==> config.mk <==
export PLATFORM = ihp-sg13g2
export DESIGN_NAME = fft_o_switch
export DESIGN_NICKNAME = d
export VERILOG_FILES = /design/src/rtl/fft_o_switch.sv
export SDC_FILE = /design/constraint.sdc
export NUM_CORES = 1
export LEC_CHECK = 0
export CORE_MARGIN = 25
export CORE_UTILIZATION = 39
export DETAILED_ROUTE_END_ITERATION = 8
export DONT_BUFFER_PORTS = 1
export PLACE_DENSITY = 0.6
export SYNTH_ARGS = -nofsm -noshare
export SYNTH_HDL_FRONTEND = slang
export SYNTH_SLANG_ARGS = --single-unit
==> constraint.sdc <==
create_clock -name clk -period 1.4 [get_ports clk]
set_clock_uncertainty 0.1 [all_clocks]
set_input_delay 0.28 -clock clk [delete_from_list [all_inputs] [get_ports clk]]
set_output_delay 0.28 -clock clk [all_outputs]
set_load 0.02 [all_outputs]
==> src/rtl/fft_o_switch.sv <==
// Write-back switch between the FFT butterfly outputs and the two data RAM banks.
// Define FFT_O_SCALE_EN to halve every written re/im half (round half-up, saturating).
module fft_o_switch #(
    parameter int ADDR_WIDTH = 18,
    parameter int DATA_WIDTH = 18
) (
    input  logic                  clk,
    input  logic                  rst_n,
    input  logic                  first_lev_s,
    input  logic                  butterfly_vld,
    input  logic [DATA_WIDTH-1:0] butterfly_aout,
    input  logic [DATA_WIDTH-1:0] butterfly_bout,
    input  logic [ADDR_WIDTH-1:0] addr_index,
    output logic                  wa_en,
    output logic [ADDR_WIDTH-1:0] wa_addr,
    output logic [DATA_WIDTH-1:0] wa_data,
    output logic                  wb_en,
    output logic [ADDR_WIDTH-1:0] wb_addr,
    output logic [DATA_WIDTH-1:0] wb_data,
    output logic                  odd_flush,
    output logic                  level_done,
    output logic                  busy
);

    localparam int HW = DATA_WIDTH / 2;

    typedef enum logic [1:0] {
        IDLE,
        HOLD,
        DRAIN
    } state_t;

    state_t state, state_next;

    logic [DATA_WIDTH-1:0] a0, b0, b1, qa, qb;
    logic [ADDR_WIDTH-1:0] idx0, idx1, qidx;
    logic                  q_vld, q_vld_next;

    logic                  wr_en_next;
    logic                  flush_next;
    logic [ADDR_WIDTH-1:0] wr_addr_next;
    logic [DATA_WIDTH-1:0] wr_a_next, wr_b_next;
    logic [DATA_WIDTH-1:0] wa_word, wb_word;
    logic                  cap0, cap1, q_load;

    always_ff @(posedge clk or negedge rst_n) begin
        if (!rst_n) begin
            state <= IDLE;
        end else begin
            state <= state_next;
        end
    end

    // A direct-mode butterfly that collides with a pending paired write is parked
    // in the q* slot; it can only be occupied while the FSM sits in IDLE.
    always_comb begin
        state_next   = state;
        q_vld_next   = q_vld;
        wr_en_next   = 1'b0;
        flush_next   = 1'b0;
        wr_addr_next = idx0;
        wr_a_next    = a0;
        wr_b_next    = b0;
        cap0         = 1'b0;
        cap1         = 1'b0;
        q_load       = 1'b0;
        unique case (state)
            IDLE: begin
                if (q_vld) begin
                    wr_en_next   = 1'b1;
                    wr_addr_next = qidx;
                    wr_a_next    = qa;
                    wr_b_next    = qb;
                    q_vld_next   = 1'b0;
                end
                if (butterfly_vld) begin
                    if (!first_lev_s) begin
                        cap0       = 1'b1;
                        state_next = HOLD;
                    end else if (q_vld) begin
                        q_load     = 1'b1;
                        q_vld_next = 1'b1;
                    end else begin
                        wr_en_next   = 1'b1;
                        wr_addr_next = addr_index;
                        wr_a_next    = butterfly_aout;
                        wr_b_next    = butterfly_bout;
                    end
                end
            end
            HOLD: begin
                wr_en_next = 1'b1;
                if (butterfly_vld && !first_lev_s) begin
                    wr_b_next  = butterfly_aout;
                    cap1       = 1'b1;
                    state_next = DRAIN;
                end else begin
                    flush_next = 1'b1;
                    state_next = IDLE;
                    if (butterfly_vld) begin
                        q_load     = 1'b1;
                        q_vld_next = 1'b1;
                    end
                end
            end
            DRAIN: begin
                wr_en_next   = 1'b1;
                wr_addr_next = idx1;
                wr_a_next    = b0;
                wr_b_next    = b1;
                if (butterfly_vld && !first_lev_s) begin
                    cap0       = 1'b1;
                    state_next = HOLD;
                end else begin
                    state_next = IDLE;
                    if (butterfly_vld) begin
                        q_load     = 1'b1;
                        q_vld_next = 1'b1;
                    end
                end
            end
            default: begin
                state_next = IDLE;
            end
        endcase
    end

    always_ff @(posedge clk or negedge rst_n) begin
        if (!rst_n) begin
            a0    <= '0;
            b0    <= '0;
            idx0  <= '0;
            b1    <= '0;
            idx1  <= '0;
            qa    <= '0;
            qb    <= '0;
            qidx  <= '0;
            q_vld <= 1'b0;
        end else begin
            q_vld <= q_vld_next;
            if (cap0) begin
                a0   <= butterfly_aout;
                b0   <= butterfly_bout;
                idx0 <= addr_index;
            end
            if (cap1) begin
                b1   <= butterfly_bout;
                idx1 <= addr_index;
            end
            if (q_load) begin
                qa   <= butterfly_aout;
                qb   <= butterfly_bout;
                qidx <= addr_index;
            end
        end
    end

`ifdef FFT_O_SCALE_EN
    function automatic logic [HW-1:0] scale_half(input logic [HW-1:0] h);
        logic signed [HW:0] sum;
        sum = $signed({h[HW-1], h}) + $signed((HW+1)'(1));
        sum = sum >>> 1;
        if (sum[HW] != sum[HW-1]) begin
            return sum[HW] ? {1'b1, {(HW-1){1'b0}}} : {1'b0, {(HW-1){1'b1}}};
        end
        return sum[HW-1:0];
    endfunction

    assign wa_word = {scale_half(wr_a_next[DATA_WIDTH-1:HW]), scale_half(wr_a_next[HW-1:0])};
    assign wb_word = {scale_half(wr_b_next[DATA_WIDTH-1:HW]), scale_half(wr_b_next[HW-1:0])};
`else
    assign wa_word = wr_a_next;
    assign wb_word = wr_b_next;
`endif

    // Output register stage; both banks always share one address.
    always_ff @(posedge clk or negedge rst_n) begin
        if (!rst_n) begin
            wa_en      <= 1'b0;
            wb_en      <= 1'b0;
            wa_addr    <= '0;
            wb_addr    <= '0;
            wa_data    <= '0;
            wb_data    <= '0;
            odd_flush  <= 1'b0;
            level_done <= 1'b0;
            busy       <= 1'b0;
        end else begin
            wa_en      <= wr_en_next;
            wb_en      <= wr_en_next;
            wa_addr    <= wr_en_next ? wr_addr_next : '0;
            wb_addr    <= wr_en_next ? wr_addr_next : '0;
            wa_data    <= wr_en_next ? wa_word : '0;
            wb_data    <= wr_en_next ? wb_word : '0;
            odd_flush  <= flush_next;
            level_done <= wa_en && (state == IDLE) && !q_vld && !butterfly_vld;
            busy       <= (state_next != IDLE) || wr_en_next || q_vld_next;
        end
    end

endmodule
==> flow_metrics.env, run 1 <==
export IMPL_swShare_pct=16.8
export IMPL_synth_warning_count=1
export IMPL_fin_util_pct=45.5
export IMPL_leakagePower_nw=1600
export IMPL_cp_data_arrival_time_ps=1460
export IMPL_synth_comb_area_leader="multiplexers"
export IMPL_diodes=0
export IMPL_internal_power_mw=13.4
export IMPL_synth_seq_cells=205
export IMPL_grtUsagemetal2_pct=16.0
export IMPL_postCtsSetupBuffers=0
export IMPL_whs_ps=-0.0537
export IMPL_pwr_density_cell_mw_per_mm2=836
export IMPL_first_pass_iters=4
export IMPL_vias=6110
export IMPL_worst_pin_slew_ps=294
export IMPL_grt_usage_pct=6.87
export IMPL_status="complete, but fails checks"
export IMPL_grt_pass1_vias=6623
export IMPL_rsz0062_at_grt="yes"
export IMPL_drv_cap=0
export IMPL_routed_wl_um=35300
export IMPL_yosysTopAreaCellShare_pct=59.6
export IMPL_failed_checks="negative hold slack"
export IMPL_crit_path_max_incr_delay_ps=220
export IMPL_layout_commonest_cell="dfrbpq_1"
export IMPL_path_max_fanout=8
export IMPL_grt_use_metal4_pct=0.131
export IMPL_cp_depth=7
export IMPL_drc_errors=0
export IMPL_cts_tree="done"
export IMPL_grt_max_degree=206
export IMPL_cp_slowest_cell="dfrbpq_1"
export IMPL_num_rows=54
export IMPL_die_x_um=258
export IMPL_hold_path_class="input pin to asynchronous set/reset pin"
export IMPL_boundaryPins=135
export IMPL_syn_avg_cell_area_um2=23.3
export IMPL_critPathBufInv=4
export IMPL_hpwl_um=23200
export IMPL_viasPerCell=7.22
export IMPL_synth_simple_area_share_pct=8.43
export IMPL_power_frac_seq_pct=61.9
export IMPL_final_nets=903
export IMPL_drive_gt1_share_pct=8.51
export IMPL_synth_cells=724
export IMPL_synth_top_area_cell="dfrbpq_1"
export IMPL_yosysUniqueCellTypes=25
export IMPL_fin_crit_ps=1380
export IMPL_design_die_area_mm2=0.0665
export IMPL_dieHeight_um=258
export IMPL_fmax_ghz=0.726
export IMPL_h_tree_depth=2
export IMPL_cp_data_required_time_ps=1480
export IMPL_start_util_pct=39.8
export IMPL_r2r_cells=7
export IMPL_synth_area_mux_share_pct=17.1
export IMPL_use_metal3_pct=11.7
export IMPL_grt_pass1_wl_um=51600
export IMPL_syn_cell_area_mm2=0.0169
export IMPL_wire_per_inst_um=41.7
export IMPL_combPwrFrac_pct=7.8
export IMPL_finalCritPeriodShare_pct=98.5
export IMPL_root_buffer="buf_8"
export IMPL_synth_fp_nets=782
export IMPL_fin_ws_ps=21.7
export IMPL_cts_inserted_buffers=31
export IMPL_clk_latency_ps=300
export IMPL_clockBufferDepth=3
export IMPL_core_mm2=0.0423
export IMPL_grt_ovfl_total=0
export IMPL_cts_num_sinks=205
export IMPL_syn2layout_area_growth_pct=14.2
export IMPL_yosysSeqAreaShare_pct=59.6
export IMPL_portBuffers=0
export IMPL_setup_viol=0
export IMPL_clockPowerShare_pct=30.4
export IMPL_timing_worst_setup_path_type="flop to flop"
export IMPL_path_cells="buf_2, buf_2, buf_1, buf_2, a221oi_1, nor3_1, a21o_1"
export IMPL_crit_family="buffers and inverters"
export IMPL_hold_viol=1
export IMPL_cp_start_kind="flop"
export IMPL_irDropWorstVdd_mv=10.2
export IMPL_crit_path_end_kind="flop"
export IMPL_r2r_slack_ps=20
export IMPL_final_cell_mix="205 x dfrbpq_1, 159 x mux2_1, 69 x dlygate4sd3_1, 68 x nor2b_1, 63 x buf_1"
export IMPL_taps=0
export IMPL_p_sw_mw=2.71
export IMPL_clkTransAtPathRegs_ps=30
export IMPL_drt_iter0_markers=325
export IMPL_antenna_left=0
export IMPL_grt_busiest_layer="Metal2"
export IMPL_gp_congestion=0.525
export IMPL_dp_slack_ps=-33.5
export IMPL_fanout_violations=0
export IMPL_drv_slew=0
export IMPL_synth_compound_area_share_pct=8.77
export IMPL_crit_path_frequent_cell="buf_2"
export IMPL_antenna_found_initial=1
export IMPL_max_slew_margin_pct=88.3
export IMPL_synth_xor_area_share_pct=0
export IMPL_synthTopCellsByArea="dfrbpq_1 60%, mux2_1 17%, a221oi_1 3.8%"
==> power groups by stage <==
stage               combinational, mW  sequential, mW  clock [mW]
finish                           1.25            9.95        4.89
global route                     1.36            10.0        5.14
CTS                              1.22            9.96        4.93
floorplan                       0.999            9.80           0
detailed placement               1.09            10.0           0
global placement                 1.05            9.99           0
==> flip-flops by register name, summed over array words and instances (netlist names) <==
signal      flops
wb_en           1
qa             18
qb             18
a0             18
level_done      1
odd_flush       1
wa_data        18
idx0           18
state           2
qidx           18
idx1           18
wb_addr        18
b0             18
q_vld           1
wb_data        18
b1             18
busy            1
==> layer usage <==
| metal | vias to the layer above | routed length, um |
|---|---|---|
| Metal1 | 3004 | - |
| Metal4 | 0 | 997 |
| Metal5 | - | 0 |
| Metal2 | 2962 | 17300 |
| Metal3 | 144 | 17000 |
==> repair_timing <==
| action | CTS | global route |
|---|---|---|
| endpoints found under the hold margin | 127 | 14 |
| resized for setup | 2 | 9 |
| hold buffers | 57 | 12 |
| endpoints found under the setup margin | 4 | 100 |
==> Yosys cell counts <==
library cell,n
and2_1,2
a221oi_1,44
buf_4,7
nand2_1,24
buf_16,5
a21oi_1,14
nor3_1,35
nand2b_1,2
mux2_1,159
or2_2,1
buf_8,9
nor2_1,6
inv_4,1
a21o_1,34
nor2b_2,1
buf_1,39
a22oi_1,20
or2_1,1
nor2b_1,68
dfrbpq_1,205
nand3b_1,15
buf_2,17
inv_1,7
nand3_1,1
o21ai_1,7
==> path summary, 6_finish.rpt <==
check / start / end
setup / recovery: state[1] / wa_data[12]
max in group asynchronous: rst_n / qidx[5]
setup reg to reg: state[1] / wa_data[12]
min in group clk: butterfly_aout[7] / wb_data[7]
hold / removal: rst_n / wa_data[9]
hold reg to reg: a0[16] / wa_data[16]
==> cell type report <==
cell class                 instances  area, um2
fill                            2344      23100
sequential                       205      10000
multi-input combinational        434       5790
timing repair buffer             165       1950
clock buffer                      34       1410
inverter                           8       49.0
==> kinds of logic (layout without fill, tap and decap cells) <==
| family | Yosys count | after routing |
|---|---|---|
| multiplexers | 159 | 159 |
| buffers and inverters | 85 | 207 |
| flip-flops | 205 | 205 |
| AND/OR/NAND/NOR | 156 | 156 |
| AO/OA/AOI/OAI | 119 | 119 |
==> through the flow <==
stage / hold WS (ps) / instances / total power, mW / setup TNS [ps] / area, um2
5_1_grt: 1.51 / 846 / 16.6 / -633 / 19200
3_3_place_gp: 200 / 743 / 11.0 / 0 / 16700
6_report: -0.0537 / 846 / 16.1 / 0 / 19200
3_5_place_dp: 198 / 743 / 11.1 / -78.9 / 16700
4_1_cts: 0.646 / 834 / 16.1 / 0 / 19000
2_1_floorplan: 191 / 724 / 10.8 / 0 / 16900
==> worst register-to-register path, stage by stage (launching register included) <==
cell and delay [ps]:
dfrbpq_1 220, buf_2 150, buf_2 150, buf_1 150, buf_2 150, a221oi_1 60, nor3_1 170, a21o_1 120
No activity file was read; power rests on OpenSTA's default activity.
==> inputs of run 2 (changes only) <==
- PLACE_DENSITY: 0.6 -> not set
- PLACE_DENSITY_LB_ADDON: not set -> 0.25
==> run 2 against run 1 <==
Against the previous run:
- the flow still finishes with violations (negative hold slack)
- register-to-register slack better by 50 ps
- die area stayed put
- sequential power hardly changed
- count of clock-buffer cells in the layout stayed put
- wire length hardly changed
- via count is 1.5% lower
- clock power hardly changed
- first-iteration DRC count is 7.7% lower
- power is 0.13% higher
- combinational power hardly changed
==> flow_metrics.env, run 2 (synthesis results as in run 1) <==
export IMPL_status="complete, but fails checks"
export IMPL_failed_checks="negative hold slack"
export IMPL_drc_errors=0
export IMPL_fin_ws_ps=75.6
export IMPL_max_slew_margin_pct=87.2
export IMPL_design_die_area_mm2=0.0665
export IMPL_final_nets=910
export IMPL_layout_commonest_cell="dfrbpq_1"
export IMPL_wl_metal4_um=568
export IMPL_dieHeight_um=258
export IMPL_cp_slowest_cell="buf_1"
export IMPL_crit_path_end_kind="flop"
export IMPL_clk_latency_ps=300
export IMPL_drv_slew=0
export IMPL_fin_tns_setup_ps=0
export IMPL_whs_ps=-5.81
export IMPL_dp_slack_ps=12.6
export IMPL_rsz0062_at_grt="no"
export IMPL_hpwl_um=23200
export IMPL_routed_wl_um=35300
export IMPL_crit_path_max_incr_delay_ps=230
export IMPL_crit_family="buffers and inverters"
export IMPL_use_metal3_pct=11.6
export IMPL_syn2layout_area_growth_pct=15.1
export IMPL_irDropWorstVdd_mv=15.1
export IMPL_path_max_fanout=8
export IMPL_grt_use_metal4_pct=0.204
export IMPL_setup_viol=0
export IMPL_drt_iter0_markers=300
export IMPL_worst_pin_slew_ps=320
export IMPL_finalCritPeriodShare_pct=94.6
export IMPL_clkTransAtPathRegs_ps=30
export IMPL_timing_worst_setup_path_type="flop to flop"
export IMPL_antenna_found_initial=0
export IMPL_hold_path_class="input pin to asynchronous set/reset pin"
export IMPL_taps=0
export IMPL_cts_tree="done"
export IMPL_cp_data_required_time_ps=1480
export IMPL_grtUsagemetal2_pct=15.5
export IMPL_grt_usage_pct=6.74
export IMPL_crit_path_frequent_cell="buf_1"
export IMPL_wire_per_inst_um=41.4
export IMPL_power_total_mw=16.1
export IMPL_pwr_density_cell_mw_per_mm2=830
export IMPL_clockBufferDepth=3
export IMPL_h_tree_depth=2
export IMPL_grt_busiest_layer="Metal2"
export IMPL_start_util_pct=39.8
export IMPL_cts_num_sinks=205
export IMPL_viasPerCell=7.05
export IMPL_grt_pass1_wl_um=50500
export IMPL_vias=6016
export IMPL_root_buffer="buf_8"
export IMPL_final_cell_mix="205 x dfrbpq_1, 159 x mux2_1, 77 x dlygate4sd3_1, 68 x nor2b_1, 56 x buf_1"
export IMPL_grt_pass1_vias=6450
export IMPL_drive_gt1_share_pct=8.91
export IMPL_first_pass_iters=4
export IMPL_fin_util_pct=45.8
export IMPL_grt_ovfl_total=0
export IMPL_cp_start_kind="flop"
export IMPL_critPathBufInv=3
export IMPL_num_rows=54
export IMPL_fmax_ghz=0.755
export IMPL_metal2Wirelength_um=17800
export IMPL_drv_cap=0
export IMPL_core_mm2=0.0423
export IMPL_path_cells="buf_1, buf_1, buf_1, nor3_1, a21o_1"
export IMPL_die_x_um=258
export IMPL_cp_data_arrival_time_ps=1410
export IMPL_portBuffers=0
export IMPL_gp_congestion=0.523
export IMPL_dr_wl_metal3_um=16900
export IMPL_fin_crit_ps=1320
export IMPL_diodes=0
export IMPL_cts_inserted_buffers=31
export IMPL_antenna_left=0
export IMPL_hold_viol=2
export IMPL_leakagePower_nw=1590
export IMPL_postCtsSetupBuffers=0
export IMPL_boundaryPins=135
export IMPL_fanout_violations=0
export IMPL_grt_max_degree=206
-- run 2: layout make-up --
| class | instances | area [um2] |
|---|---|---|
| fill | 2339 | 22900 |
| sequential | 205 | 10000 |
| multi-input combinational | 434 | 5780 |
| timing repair buffer | 172 | 2120 |
| clock buffer | 34 | 1410 |
| inverter | 8 | 49.0 |
-- run 2: layer usage --
layer / share of wire, % / vias to the layer above
Metal5: 0.0028 / -
Metal4: 1.6 / 2
Metal3: 48 / 85
Metal2: 50 / 2916
Metal1: - / 3013
-- run 2: what timing repair did --
action                                  4_1_cts  5_1_grt
endpoints found under the setup margin        0       46
endpoints found under the hold margin       114       24
resized for setup                             0       11
hold buffers                                 57       20
-- run 2: stage by stage --
step	cells	instance area, um2
after CTS	833	19100
final	853	19400
after detailed placement	742	16700
after global routing	853	19400
after global placement	742	16700
after floorplan	724	16900
-- run 2: worst paths after layout --
path	start	end	slack, ps	depth (start not counted)
max in group asynchronous	rst_n	qa[5]	940	0
worst max-delay path	state[0]	wb_addr[10]	80	5
worst max register to register	state[0]	wb_addr[10]	80	5
worst min-delay path	rst_n	a0[9]	-6	0
min in group clk	addr_index[7]	idx1[7]	20	1
worst min register to register	a0[13]	wa_data[13]	210	1
-- run 2: power breakdown --
group / switching (mW) / total (mW) / internal, mW
Clock: 1.71 / 4.91 / 3.20
Sequential: 0.577 / 9.95 / 9.37
Combinational: 0.429 / 1.25 / 0.823
==> inputs of run 3 (changes only) <==
==> constraint.sdc (replaced) <==
create_clock -name clk -period 1.4 [get_ports clk]
set_clock_uncertainty 0.1 [all_clocks]
set_input_delay 0.14 -clock clk [delete_from_list [all_inputs] [get_ports clk]]
set_output_delay 0.14 -clock clk [all_outputs]
set_load 0.02 [all_outputs]
==> run 3 against run 2 <==
Against the previous run:
- the flow still finishes with violations (negative hold slack)
- wire length fell by 2.2%
- fmax rose by 1.6%
- register-to-register slack improved by 20 ps
- first-iteration DRC count rose by 9.3%
- worst hold slack got worse by 100 ps
- critical path type unchanged
- highest routed layer unchanged
==> flow_metrics.env, run 3 (synthesis results as in run 1) <==
export IMPL_status="complete, but fails checks"
export IMPL_failed_checks="negative hold slack"
export IMPL_drv_cap=0
export IMPL_final_cell_mix="205 x dfrbpq_1, 159 x mux2_1, 75 x buf_1, 68 x nor2b_1, 59 x dlygate4sd3_1"
export IMPL_first_pass_iters=4
export IMPL_cts_inserted_buffers=31
export IMPL_grt_pass1_vias=6609
export IMPL_final_cells=852
export IMPL_power_total_mw=16.1
export IMPL_hpwl_um=23000
export IMPL_drive_gt1_share_pct=8.92
export IMPL_crit_path_max_incr_delay_ps=220
export IMPL_placedCellCount=749
export IMPL_start_util_pct=39.8
export IMPL_die_x_um=258
export IMPL_cts_tree="done"
export IMPL_path_max_fanout=8
export IMPL_drt_iter0_markers=328
export IMPL_timing_worst_setup_path_type="flop to flop"
export IMPL_syn2layout_area_growth_pct=14.1
export IMPL_fanout_violations=0
export IMPL_root_buffer="buf_8"
export IMPL_boundaryPins=135
export IMPL_layout_commonest_cell="dfrbpq_1"
export IMPL_hold_path_class="input pin to asynchronous set/reset pin"
export IMPL_core_mm2=0.0423
export IMPL_num_rows=54
export IMPL_grt_max_degree=168
export IMPL_r2r_start="state[0]"
export IMPL_wire_per_inst_um=40.5
export IMPL_fillers=2351
export IMPL_fin_crit_ps=1300
export IMPL_max_slew_margin_pct=88.7
export IMPL_leakagePower_nw=1600
export IMPL_gp_congestion=0.524
export IMPL_routed_wl_um=34500
export IMPL_r2r_slack_ps=100
export IMPL_r2r_cells=5
export IMPL_fin_tns_setup_ps=0
export IMPL_portBuffers=0
export IMPL_fin_util_pct=45.4
export IMPL_crit_family="buffers and inverters"
export IMPL_drv_slew=0
export IMPL_fmax_ghz=0.767
export IMPL_antenna_left=0
export IMPL_crit_path_end_kind="flop"
export IMPL_rsz0062_at_grt="yes"
export IMPL_grt_usage_pct=6.76
export IMPL_setup_viol=0
export IMPL_path_cells="nor2b_1, buf_1, buf_2, buf_1, a21o_1"
export IMPL_crit_path_frequent_cell="buf_1"
export IMPL_cp_slowest_cell="dfrbpq_1"
export IMPL_clk_latency_ps=300
export IMPL_clkTransAtPathRegs_ps=30
export IMPL_cp_data_required_time_ps=1480
export IMPL_hold_viol=116
export IMPL_h_tree_depth=2
export IMPL_pwr_density_cell_mw_per_mm2=838
export IMPL_cp_start_kind="flop"
export IMPL_cts_num_sinks=205
export IMPL_antenna_found_initial=1
export IMPL_design_die_area_mm2=0.0665
export IMPL_drc_errors=0
export IMPL_final_nets=909
export IMPL_clockBufferDepth=3
export IMPL_vias=6030
export IMPL_reg2reg_to="wb_addr[8]"
export IMPL_viasPerCell=7.08
export IMPL_finalCritPeriodShare_pct=93.1
export IMPL_whs_ps=-110
export IMPL_taps=0
export IMPL_cp_data_arrival_time_ps=1390
export IMPL_worst_pin_slew_ps=283
export IMPL_critPathBufInv=3
export IMPL_irDropWorstVdd_mv=9.00
export IMPL_grt_pass1_wl_um=51000
export IMPL_grt_ovfl_total=0
export IMPL_dieHeight_um=258
export IMPL_diodes=0
[run 3: cell types whose count changed in the layout (fill, tap and decap cells not counted)]
cell | previous run | this run
buf_1 | 56 | 75
buf_8 | 11 | 10
dlygate4sd3_1 | 77 | 59
a21oi_2 | 0 | 1
buf_2 | 29 | 28
nand2_2 | 0 | 1
a21oi_1 | 14 | 13
nand2_1 | 24 | 23
[run 3: worst max-delay path by stage]
| stage | to | from | depth (start not counted) | slack (ps) |
|---|---|---|---|---|
| 5_1_grt | wa_data[3] | state[0] | 5 | -10 |
| 4_1_cts | wb_data[15] | q_vld | 8 | 20 |
| 2_1_floorplan | qa[0] | state[0] | 7 | 260 |
| 3_3_place_gp | wb_data[15] | state[0] | 6 | -100 |
| 6_report | wb_addr[8] | state[0] | 5 | 100 |
| 3_5_place_dp | wb_data[15] | state[0] | 6 | -150 |
[run 3: power by group]
part / internal (mW) / switching (mW)
clock network: 3.20 / 1.71
registers: 9.37 / 0.568
logic: 0.801 / 0.458
[run 3: final cells by class]
class	instances	area, um2	share of cell area (%)
flip-flops and latches	205	10000	52.2
repair buffers	171	1930	10.0
multi-input cells	434	5790	30.1
clock buffers	34	1410	7.34
inverters	8	49.0	0.255
[run 3: stage by stage]
stage                     setup WS, ps  instance area (um2)
final                             96.2                19200
after CTS                         23.2                19100
after floorplan                    259                16900
after global routing             -9.59                19200
after detailed placement          -145                16700
after global placement            -101                16700
[run 3: timing repair]
item | 4_1_cts | 5_1_grt
setup buffers | 2 | 2
hold buffers | 59 | 0
pin swaps | 1 | 1
gates resized for setup | 1 | 9
setup endpoints to repair | 14 | 55
hold endpoints to repair | 193 | 0
[run 3: routing by layer]
layer	wire length (um)	global-route usage, %	up-vias
Metal3	16700	11.7	90
Metal2	17400	15.6	2926
Metal5	28	0	-
Metal4	383	0.0591	4
Metal1	-	-	3010
